## src/rtl/chirp_sequencer.sv

```systemverilog
// ---------------------------------------------------------------------------
// chirp_sequencer
//   Linear FM sweep sequencer feeding the NCO phase accumulator. Issues the
//   phase-increment word start + k*step, each word held dwell+1 cycles, in
//   single-shot, sawtooth-repeat or triangle-repeat form.
//
//   Ports
//     clk, rst_n            system clock, async active-low reset
//     cfg_valid/cfg_ready   config write handshake (ready only in IDLE)
//     cfg_start, cfg_step   first word and per-step delta (mod 2**DSIZE)
//     cfg_nsteps            index of the last word in a sweep
//     cfg_dwell             each word is held dwell+1 cycles
//     cfg_mode              0 single, 1 sawtooth, 2 triangle, 3 as 0
//     go, abort             start sweep (IDLE only) / return to IDLE
//     busy                  sweep in progress
//     incr_out, incr_valid  current increment word, pulse on each new word
//     sweep_start           pulse when index 0 is issued going up
//     sweep_done            pulse when a single-shot sweep completes
//
//   state      | meaning
//   -----------+-----------------------------------------------------------
//   IDLE       | waiting for go; config writes accepted; incr_out held
//   SWEEP_UP   | issuing words with idx rising (incr_out += step)
//   SWEEP_DOWN | triangle return leg, idx falling (incr_out -= step)
// ---------------------------------------------------------------------------
module chirp_sequencer #(
    parameter int DSIZE   = 20,
    parameter int NSTEP_W = 8,
    parameter int DWELL_W = 16
) (
    input  logic               clk,
    input  logic               rst_n,
    input  logic               cfg_valid,
    output logic               cfg_ready,
    input  logic [DSIZE-1:0]   cfg_start,
    input  logic [DSIZE-1:0]   cfg_step,
    input  logic [NSTEP_W-1:0] cfg_nsteps,
    input  logic [DWELL_W-1:0] cfg_dwell,
    input  logic [1:0]         cfg_mode,
    input  logic               go,
    input  logic               abort,
    output logic               busy,
    output logic [DSIZE-1:0]   incr_out,
    output logic               incr_valid,
    output logic               sweep_start,
    output logic               sweep_done
);

    typedef enum logic [1:0] {
        IDLE       = 2'd0,
        SWEEP_UP   = 2'd1,
        SWEEP_DOWN = 2'd2
    } state_t;

    state_t             state_q, state_d;
    logic [DSIZE-1:0]   start_q, start_d;
    logic [DSIZE-1:0]   step_q, step_d;
    logic [NSTEP_W-1:0] nsteps_q, nsteps_d;
    logic [DWELL_W-1:0] dwell_q, dwell_d;
    logic [1:0]         mode_q, mode_d;
    logic [DSIZE-1:0]   incr_q, incr_d;
    logic [NSTEP_W-1:0] idx_q, idx_d;
    logic [DWELL_W-1:0] cnt_q, cnt_d;
    logic               valid_q, valid_d;
    logic               start_pls_q, start_pls_d;
    logic               done_q, done_d;

    logic               cfg_wr;
    logic               repeat_mode;
    logic [DSIZE-1:0]   start_eff;
    logic [DWELL_W-1:0] dwell_eff;

    assign cfg_wr      = cfg_valid && (state_q == IDLE);
    assign repeat_mode = (mode_q == 2'd1) || (mode_q == 2'd2);
    // A write landing with go must already be in effect for that sweep.
    assign start_eff   = cfg_wr ? cfg_start : start_q;
    assign dwell_eff   = cfg_wr ? cfg_dwell : dwell_q;

    always_comb begin
        state_d     = state_q;
        start_d     = start_q;
        step_d      = step_q;
        nsteps_d    = nsteps_q;
        dwell_d     = dwell_q;
        mode_d      = mode_q;
        incr_d      = incr_q;
        idx_d       = idx_q;
        cnt_d       = cnt_q;
        valid_d     = 1'b0;
        start_pls_d = 1'b0;
        done_d      = 1'b0;

        if (cfg_wr) begin
            start_d  = cfg_start;
            step_d   = cfg_step;
            nsteps_d = cfg_nsteps;
            dwell_d  = cfg_dwell;
            mode_d   = cfg_mode;
        end

        case (state_q)
            IDLE: begin
                if (go && !abort) begin
                    state_d     = SWEEP_UP;
                    incr_d      = start_eff;
                    idx_d       = '0;
                    cnt_d       = dwell_eff;
                    valid_d     = 1'b1;
                    start_pls_d = 1'b1;
                end
            end

            SWEEP_UP: begin
                if (abort) begin
                    state_d = IDLE;
                end else if (cnt_q != '0) begin
                    cnt_d = cnt_q - DWELL_W'(1);
                end else begin
                    cnt_d   = dwell_q;
                    valid_d = 1'b1;
                    if (idx_q != nsteps_q) begin
                        idx_d  = idx_q + NSTEP_W'(1);
                        incr_d = incr_q + step_q;
                    end else if ((mode_q == 2'd2) && (nsteps_q != '0)) begin
                        // Peak is not repeated: the down leg starts at nsteps-1.
                        state_d     = SWEEP_DOWN;
                        idx_d       = idx_q - NSTEP_W'(1);
                        incr_d      = incr_q - step_q;
                        start_pls_d = (nsteps_q == NSTEP_W'(1));
                    end else if (repeat_mode) begin
                        // Reload rather than wrap arithmetically back to start.
                        idx_d       = '0;
                        incr_d      = start_q;
                        start_pls_d = 1'b1;
                    end else begin
                        state_d = IDLE;
                        valid_d = 1'b0;
                        done_d  = 1'b1;
                    end
                end
            end

            SWEEP_DOWN: begin
                if (abort) begin
                    state_d = IDLE;
                end else if (cnt_q != '0) begin
                    cnt_d = cnt_q - DWELL_W'(1);
                end else begin
                    cnt_d   = dwell_q;
                    valid_d = 1'b1;
                    if (idx_q == '0) begin
                        // Base is not repeated: the up leg resumes at idx 1.
                        state_d = SWEEP_UP;
                        idx_d   = NSTEP_W'(1);
                        incr_d  = incr_q + step_q;
                    end else begin
                        idx_d       = idx_q - NSTEP_W'(1);
                        incr_d      = incr_q - step_q;
                        start_pls_d = (idx_q == NSTEP_W'(1));
                    end
                end
            end

            default: state_d = IDLE;
        endcase
    end

    always_ff @(posedge clk or negedge rst_n) begin
        if (!rst_n) begin
            state_q     <= IDLE;
            start_q     <= '0;
            step_q      <= '0;
            nsteps_q    <= '0;
            dwell_q     <= '0;
            mode_q      <= '0;
            incr_q      <= '0;
            idx_q       <= '0;
            cnt_q       <= '0;
            valid_q     <= 1'b0;
            start_pls_q <= 1'b0;
            done_q      <= 1'b0;
        end else begin
            state_q     <= state_d;
            start_q     <= start_d;
            step_q      <= step_d;
            nsteps_q    <= nsteps_d;
            dwell_q     <= dwell_d;
            mode_q      <= mode_d;
            incr_q      <= incr_d;
            idx_q       <= idx_d;
            cnt_q       <= cnt_d;
            valid_q     <= valid_d;
            start_pls_q <= start_pls_d;
            done_q      <= done_d;
        end
    end

    assign cfg_ready   = (state_q == IDLE);
    assign busy        = (state_q != IDLE);
    assign incr_out    = incr_q;
    assign incr_valid  = valid_q;
    assign sweep_start = start_pls_q;
    assign sweep_done  = done_q;

endmodule
```

## config.mk

```make
export PLATFORM = ihp-sg13g2
export DESIGN_NAME = chirp_sequencer
export DESIGN_NICKNAME = d
export VERILOG_FILES = /design/src/rtl/chirp_sequencer.sv
export SDC_FILE = /design/constraint.sdc
export NUM_CORES = 1
export LEC_CHECK = 0
export ABC_CLOCK_PERIOD_IN_PS = 2000
export BUFFER_PORTS_ARGS = -buffer_cell sg13g2_buf_2
export CAP_MARGIN = 30
export CORE_ASPECT_RATIO = 0.75
export CORE_MARGIN = 17
export CORE_UTILIZATION = 54
export DETAILED_ROUTE_END_ITERATION = 12
export GPL_ROUTABILITY_DRIVEN = 0
export HOLD_SLACK_MARGIN = 0.05
export MAX_ROUTING_LAYER = Metal4
export PLACE_DENSITY = 0.74
export SYNTH_ARGS = -nofsm -noshare
export SYNTH_HDL_FRONTEND = slang
export SYNTH_SLANG_ARGS = --single-unit
```

## constraint.sdc

```tcl
create_clock -name clk -period 2 [get_ports clk]
set_input_delay 0.3 -clock clk [delete_from_list [all_inputs] [get_ports clk]]
set_output_delay 0.3 -clock clk [all_outputs]
set_load 0.03 [all_outputs]
```

==> Word-level counts from Yosys, hierarchy flattened <==
Index checks and enable logic that the tools add are counted.
{ "classes": {"addsub": 5, "n_eq_ne": 19, "mux": 59, "n_reduce_logical": 16} }
{ "op_table": {"columns": ["op", "count"], "rows": [
  ["20-bit 2-to-1 mux", 10],
  ["8-bit 2-to-1 mux", 9],
  ["16-bit 2-to-1 mux", 4],
  ["20-bit case mux with 3 select lines", 1],
  ["16-bit case mux with 2 select lines", 1],
  ["8-bit case mux with 3 select lines", 1],
  ["1-bit 2-to-1 mux", 21],
  ["20-bit adder", 1],
  ["20-bit subtractor", 1],
  ["2-bit 2-to-1 mux", 9],
  ["8-bit by 1-bit == test with 1-bit output, second input constant", 2],
  ["16-bit nonzero test", 1],
  ["16-bit by 1-bit subtractor with 16-bit output, second input constant", 1],
  ["3-bit != test, second input constant", 4],
  ["2-bit != test, second input constant", 5],
  ["8-bit by 1-bit adder with 8-bit output, second input constant", 1],
  ["8-bit zero test", 1],
  ["4-bit != test, second input constant", 2],
  ["8-bit != test", 1],
  ["8-bit nonzero test", 1],
  ["8-bit by 1-bit subtractor with 8-bit output, second input constant", 1],
  ["7-bit AND reduction", 1],
  ["1-bit case mux with 3 select lines", 2],
  ["2-bit case mux with 3 select lines", 1],
  ["12 further kinds", 17]
]} }
{ "totals": {"ff_bits": 115, "input_bits": 71, "out_inout_bits": 25, "elab_cells": 111} }

==> Logic depth before layout (Yosys ltp) <==
{ "depth": {"depth_word": 8, "mapped_depth": 15, "depth_no_buf": 12} }

==> Worst setup path after synthesis <==
OpenSTA, ideal clock, no wires.
{ "synth_path": {"path_kind": "register to register", "from": "register incr_q[0], in the netlist incr_out[0]", "to": "register incr_q[17], in the netlist incr_out[17]", "setup_time_ps": 132, "arrival_ps": 1968, "required_time_ps": 1868, "setup_slack_ps": -100, "path_stages_with_launch": 15, "path_buffers": 2, "synth_period_minus_slack_ps": 2100, "path_cell_list": "dfrbpq_1 > buf_8 > a21o_2 > a221oi_1 > or3_1 > a221oi_1 > buf_4 > nor4_1 > nor3_2 > o21ai_1 > a21oi_2 > a21o_2 > mux2_2 > a21o_1 > nand4_1"} }
{ "synth_via": {"elab_chain_cells": 6, "elab_cells_between_ends": 10, "classes_between": "2 x add/sub; 8 x mux"} }
{ "synth_rtl": {"columns": ["item", "line_no", "source"], "rows": [
  ["start, declared", "61", "logic [DSIZE-1:0] incr_q, incr_d;"],
  ["start signal, assigned", "189", "incr_q <= incr_d;"],
  ["20-bit subtractor", "128, 158", null],
  ["20-bit 2-to-1 mux", "124", "end else if ((mode_q == 2'd2) && (nsteps_q != '0)) begin"],
  ["20-bit 2-to-1 mux", "121", "if (idx_q != nsteps_q) begin"],
  ["20-bit 2-to-1 mux", "116", "end else if (cnt_q != '0) begin"],
  ["20-bit 2-to-1 mux", "114", "if (abort) begin"],
  ["20-bit case mux with 3 select lines (*)", "101", "case (state_q)"]
]} }
Every way passes the cells marked *; elsewhere a longest branch is shown, timed or not. The select of a mux whose other input is x is not followed.
A chain may end at the register's enable or synchronous reset.

==> Final worst setup path <==
{ "layout_path": {"from": "register step_q[0]", "to": "register incr_q[17], in the netlist incr_out[17]"} }
{ "layout_via": {"elab_chain_cells": 6, "elab_cells_between_ends": 10, "classes_between": "2 x add/sub; 8 x mux"} }
{ "layout_rtl": {"columns": ["item", "line_no", "source"], "rows": [
  ["start, declared", "57", "logic [DSIZE-1:0] step_q, step_d;"],
  ["start signal, assigned", "185", "step_q <= step_d;"],
  ["20-bit subtractor", "128, 158", null],
  ["20-bit 2-to-1 mux", "124", null],
  ["20-bit 2-to-1 mux", "121", null],
  ["20-bit 2-to-1 mux", "116", null],
  ["20-bit 2-to-1 mux", "114", null],
  ["20-bit case mux with 3 select lines (*)", "101", null]
]} }
Marked as above.

==> impl_results.html <==
<table>
<tr><th>Metric</th><th>Value</th></tr>
<tr><th colspan="2">STA</th></tr>
<tr><td>Fin Clk Skew</td><td>between 0.005 and 0.006 ns</td></tr>
<tr><td>Total count of hold-check failures in the final report</td><td>0</td></tr>
<tr><td>Post-route fraction of the period consumed by the critical path</td><td>106%</td></tr>
<tr><td>Unrepaired setup endpoints after global routing</td><td>yes</td></tr>
<tr><td>Worst rel slew slack</td><td>between 80 and 90%</td></tr>
<tr><td>Setup slack of the critical path after layout</td><td>-0.130 ns</td></tr>
<tr><td>Max-slew violation count</td><td>0</td></tr>
<tr><td>Slew at the pin closest to its max-slew limit</td><td>between 0.3 and 0.4 ns</td></tr>
<tr><td>Final-report setup violation count</td><td>9</td></tr>
<tr><td>Peak clock frequency supported by timing</td><td>470 MHz</td></tr>
<tr><td>Final Hold Slack</td><td>0.120 ns</td></tr>
<tr><td>Max-fanout violation count</td><td>1</td></tr>
<tr><td>Crit path time final</td><td>~2.1 ns</td></tr>
<tr><th colspan="2">Logic synthesis</th></tr>
<tr><td>Net count after synthesis</td><td>a little over 1000</td></tr>
<tr><td>Sequential area share after synthesis</td><td>a little under 40%</td></tr>
<tr><td>Primary flip-flop cell chosen by synthesis mapping</td><td>dfrbpq_1</td></tr>
<tr><td>Number of synthesized register bits</td><td>115</td></tr>
<tr><td>Average size of a mapped cell</td><td>15.2 µm²</td></tr>
<tr><td>Synth Cell Area</td><td>14500 µm²</td></tr>
<tr><td>Gate count of the mapped netlist</td><td>about 950</td></tr>
<tr><td>Synth Warn #</td><td>1</td></tr>
<tr><td>Top area cells in the synthesized netlist</td><td>dfrbpq_1 (39%), mux2_1 (8.8%), o21ai_1 (7.0%)</td></tr>
<tr><td>Synth unique cells</td><td>43</td></tr>
<tr><td>Cell type with the highest aggregate area in the netlist</td><td>dfrbpq_1</td></tr>
<tr><td>Synth top area share</td><td>38.9%</td></tr>
<tr><th colspan="2">Final layout</th></tr>
<tr><td>Fillcell total</td><td>~1300</td></tr>
<tr><td>Most common cell after layout, fill and taps aside</td><td>buf_1</td></tr>
<tr><td>Most frequent cells in the layout</td><td>buf_1 (138), o21ai_1 (111), buf_2 (111)</td></tr>
<tr><td>Post-route cell area</td><td>roughly 17000 µm²</td></tr>
<tr><td>Area growth, synth to finish</td><td>20.7%</td></tr>
<tr><td>Final Net Count</td><td>approximately 1200</td></tr>
<tr><td>Proportion of layout cells with a drive suffix above 1</td><td>between 20% and 30%</td></tr>
<tr><td>Area occupied by registers</td><td>~5600 µm²</td></tr>
<tr><td>Antenna diode count</td><td>0</td></tr>
<tr><td>Area of the multi-input gates</td><td>7690 µm²</td></tr>
<tr><th colspan="2">Pwr</th></tr>
<tr><td>VDD IR-drop max</td><td>between 15 and 20 mV</td></tr>
<tr><td>Relative contribution of sequential cells to total power</td><td>36.3%</td></tr>
<tr><td>Internal power consumption</td><td>between 8 and 9 mW</td></tr>
<tr><td>Switching Power</td><td>approximately 4 mW</td></tr>
<tr><td>Power density relative to cell area</td><td>717 nW/µm²</td></tr>
<tr><td>Relative contribution of the clock network to total power</td><td>around a quarter</td></tr>
<tr><td>Switching power as a share of total power</td><td>about a third</td></tr>
<tr><td>Static leakage power</td><td>slightly below 700 nW</td></tr>
<tr><td>Proportion of power drawn by combinational gates</td><td>between 30% and 40%</td></tr>
<tr><th colspan="2">Drt</th></tr>
<tr><td>Metal3 wirelength from detailed routing</td><td>14200 µm</td></tr>
<tr><td>First drt pass iteration count</td><td>5</td></tr>
<tr><td>Total number of vias</td><td>between 7000 and 8000</td></tr>
<tr><td>DRC errors left</td><td>0</td></tr>
<tr><td>Metal4 routed wirelength</td><td>around 1100 µm</td></tr>
<tr><td>Number of design-rule violations left by the first detailed-router iteration</td><td>roughly 500</td></tr>
<tr><td>Routed wire length</td><td>~31000 µm</td></tr>
<tr><td>Drt via density</td><td>roughly 6.4</td></tr>
<tr><td>Count of nets left with antenna violations after detail routing</td><td>0</td></tr>
<tr><td>Metal2 Wirelength</td><td>~16000 µm</td></tr>
<tr><td>WL per Instance</td><td>between 20 and 30 µm</td></tr>
<tr><th colspan="2">GRT</th></tr>
<tr><td>Largest net degree at the start of global routing</td><td>17</td></tr>
<tr><td>Wire length of the first global-routing pass</td><td>about 50000 µm</td></tr>
<tr><td>Number of global-route vias before repair</td><td>approximately 7700</td></tr>
<tr><td>All-layer global routing usage</td><td>approximately 14%</td></tr>
<tr><td>Number of antenna violations at the first check in global routing</td><td>0</td></tr>
<tr><td>Global route total overflow</td><td>0</td></tr>
<tr><th colspan="2">Worst hold path</th></tr>
<tr><td>Class of the tightest hold or removal check</td><td>in -&gt; reg</td></tr>
<tr><th colspan="2">CTS</th></tr>
<tr><td>Max Root-Sink Buffers</td><td>3</td></tr>
<tr><td>TritonCTS clock tree</td><td>built</td></tr>
<tr><td>CTS sink cnt</td><td>115</td></tr>
<tr><td>Number of buffers created by CTS</td><td>49</td></tr>
<tr><td>Root cell of the clock tree</td><td>buf_8</td></tr>
<tr><td>Clock latency on the worst-skew pair</td><td>0.36 ns</td></tr>
<tr><td>Number of H-tree levels</td><td>5</td></tr>
<tr><td>Clock slew seen by the registers of the worst setup and hold paths</td><td>about 0.030 ns</td></tr>
<tr><th colspan="2">Setup path</th></tr>
<tr><td>Maximum fanout along the worst path</td><td>6</td></tr>
<tr><td>Worst path required time</td><td>~2.2 ns</td></tr>
<tr><td>CP peak stage delay</td><td>around 0.22 ns</td></tr>
<tr><td>Crit-path slowest cell</td><td>a221oi_1</td></tr>
<tr><td>Critical path capture point type</td><td>flop</td></tr>
<tr><td>Kind of critical path</td><td>reg -&gt; reg</td></tr>
<tr><td>Critical path arrival</td><td>roughly 2.4 ns</td></tr>
<tr><td>Crit-path most repeated cell</td><td>a221oi_1</td></tr>
<tr><td>Type of origin of the critical path</td><td>flop</td></tr>
<tr><td>Chain of cells forming the critical path</td><td>a21o_2, a221oi_1, or3_1, a221oi_1, buf_2, nor3_1, nor4_1, o21ai_1, a221oi_1, a21o_2, mux2_2, a21o_1, nand4_1</td></tr>
<tr><th colspan="2">Place</th></tr>
<tr><td>Buffers on Ports</td><td>95</td></tr>
<tr><td>Half-perimeter wire length after detailed placement</td><td>approximately 24000 µm</td></tr>
<tr><td>Post-place instance area</td><td>approximately 15000 µm²</td></tr>
<tr><th colspan="2">Floorplanning</th></tr>
<tr><td>Placeable core region</td><td>around 26000 µm²</td></tr>
<tr><td>Effective utilization at floorplan</td><td>a little over half</td></tr>
<tr><td>Number of well-tap cells placed</td><td>0</td></tr>
<tr><td>Count of pins on the block boundary</td><td>96</td></tr>
<tr><td>Vert. Die Dim</td><td>~180 µm</td></tr>
<tr><td>Std cell rows</td><td>37</td></tr>
<tr><td>Die Outline Area</td><td>approximately 40000 µm²</td></tr>
<tr><td>DIE WIDTH</td><td>223 µm</td></tr>
<tr><th colspan="2">Outcome</th></tr>
<tr><td>Failing checks</td><td>fanout limit, setup timing</td></tr>
<tr><td>Result of the run</td><td>finished, violations left</td></tr>
<tr><th colspan="2">Job</th></tr>
<tr><td>Number of violations of the max-capacitance limit</td><td>0</td></tr>
</table>
==> cell families after synthesis <==
| kind of cell | after synthesis | share of synthesized area, % |
|---|---|---|
| buf+inv | 128 | 9.17 |
| mux | 74 | 9.45 |
| flops | 115 | 38.9 |
| compound gates | 251 | 17.8 |
| simple gates | 344 | 20.8 |
| xor+xnor | 39 | 3.91 |
==> final timing paths <==
| check | startpoint | to | slack, ns | cells after the start |
|---|---|---|---|---|
| setup / recovery | step_q[0]$_DFFE_PN0P_ | incr_out[17]$_DFFE_PN0P_ | -0.13 | 13 |
| hold / removal | abort | sweep_start$_DFF_PN0_ | 0.12 | 2 |
| setup reg to reg | step_q[0]$_DFFE_PN0P_ | incr_out[17]$_DFFE_PN0P_ | -0.13 | 13 |
| hold reg to reg | cnt_q[12]$_DFFE_PN0P_ | cnt_q[12]$_DFFE_PN0P_ | 0.29 | 2 |
| max in group asynchronous | rst_n | dwell_q[5]$_DFF_PN0_ | 1.23 | 4 |
| min in group asynchronous | rst_n | mode_q[0]$_DFFE_PN0P_ | 0.19 | 1 |
==> layer usage <==
layer / part of all wire (%) / up-vias / global-route usage [%]
Metal2: 51 / 3521 / 24.3
Metal4: 3.6 / 0 / 0.222
Metal3: 46 / 237 / 17.5
Metal5: 0 / - / -
Metal1: - / 3871 / -
==> critical path, delay by kind of cell (launching register included) <==
| kind | cells | cell delay [ns] |
|---|---|---|
| buf+inv | 1 | 0.18 |
| simple gates | 4 | 0.47 |
| compound gates | 7 | 0.98 |
| mux | 1 | 0.18 |
| flops | 1 | 0.19 |
==> state kept, by name, indices dropped and copies added, names as in the netlist <==
name,count
cnt_q,16
dwell_q,16
idx_q,8
incr_out,20
incr_valid,1
mode_q,2
nsteps_q,8
start_q,20
state_q,2
step_q,20
sweep_done,1
sweep_start,1
==> metrics by stage <==
step	setup TNS [ns]	util [%]	total power, mW	setup WS, ns	std cells
finish	-0.449	66.3	12.5	-0.130	1186
global route	-2.75	66.3	13.2	-0.238	1186
CTS	-0.0543	65.0	12.3	-0.0279	1177
detailed placement	-0.446	58.6	8.84	-0.109	1106
global placement	-0.0211	58.6	8.74	-0.0113	1106
floorplan	0	-	7.92	0.00181	951
==> power groups by stage <==
stage | clock network [mW] | logic, mW | registers (mW)
finish | 3.33 | 4.65 | 4.55
detailed placement | 0 | 4.28 | 4.56
global route | 3.48 | 5.06 | 4.62
floorplan | 0 | 3.40 | 4.52
CTS | 3.35 | 4.42 | 4.54
global placement | 0 | 4.20 | 4.53
==> Yosys cell counts (3+ instances only) <==
| cell | number |
|---|---|
| dfrbpq_1 | 115 |
| o21ai_1 | 111 |
| nor2_1 | 82 |
| nand2_1 | 80 |
| mux2_1 | 70 |
| buf_1 | 56 |
| a21oi_1 | 51 |
| nor3_1 | 43 |
| a22oi_1 | 42 |
| xnor2_1 | 33 |
| inv_1 | 30 |
| nand2b_1 | 29 |
| a221oi_1 | 23 |
| nor2b_1 | 22 |
| a21o_1 | 20 |
| buf_4 | 17 |
| and2_1 | 16 |
| buf_8 | 15 |
| nand3_1 | 13 |
| nand4_1 | 12 |
| nor4_1 | 10 |
| or2_1 | 6 |
| xor2_1 | 6 |
| buf_2 | 5 |
| nand3b_1 | 5 |
| or2_2 | 4 |
| inv_2 | 3 |
| mux2_2 | 3 |
| nor2b_2 | 3 |
| nor4_2 | 3 |
| or3_1 | 3 |
==> repair_timing <==
| action | CTS | global route |
|---|---|---|
| setup endpoints to repair | 10 | 37 |
| endpoints found under the hold margin | 0 | 0 |
| resized for setup | 9 | 49 |
| setup buffers | 9 | 9 |
| gates cloned | 0 | 0 |
| hold buffers | 0 | 0 |
| pin swaps | 30 | 38 |
==> area by class of cell <==
class                           count  area share [%]
Multi-Input combinational cell    708            44.0
Sequential cell                   115            32.3
Timing Repair Buffer              268            13.7
Clock inverter                     13           0.405
Inverter                           33            1.06
Clock buffer                       49            8.60
Note: power is estimated with default switching activity, not from simulation.
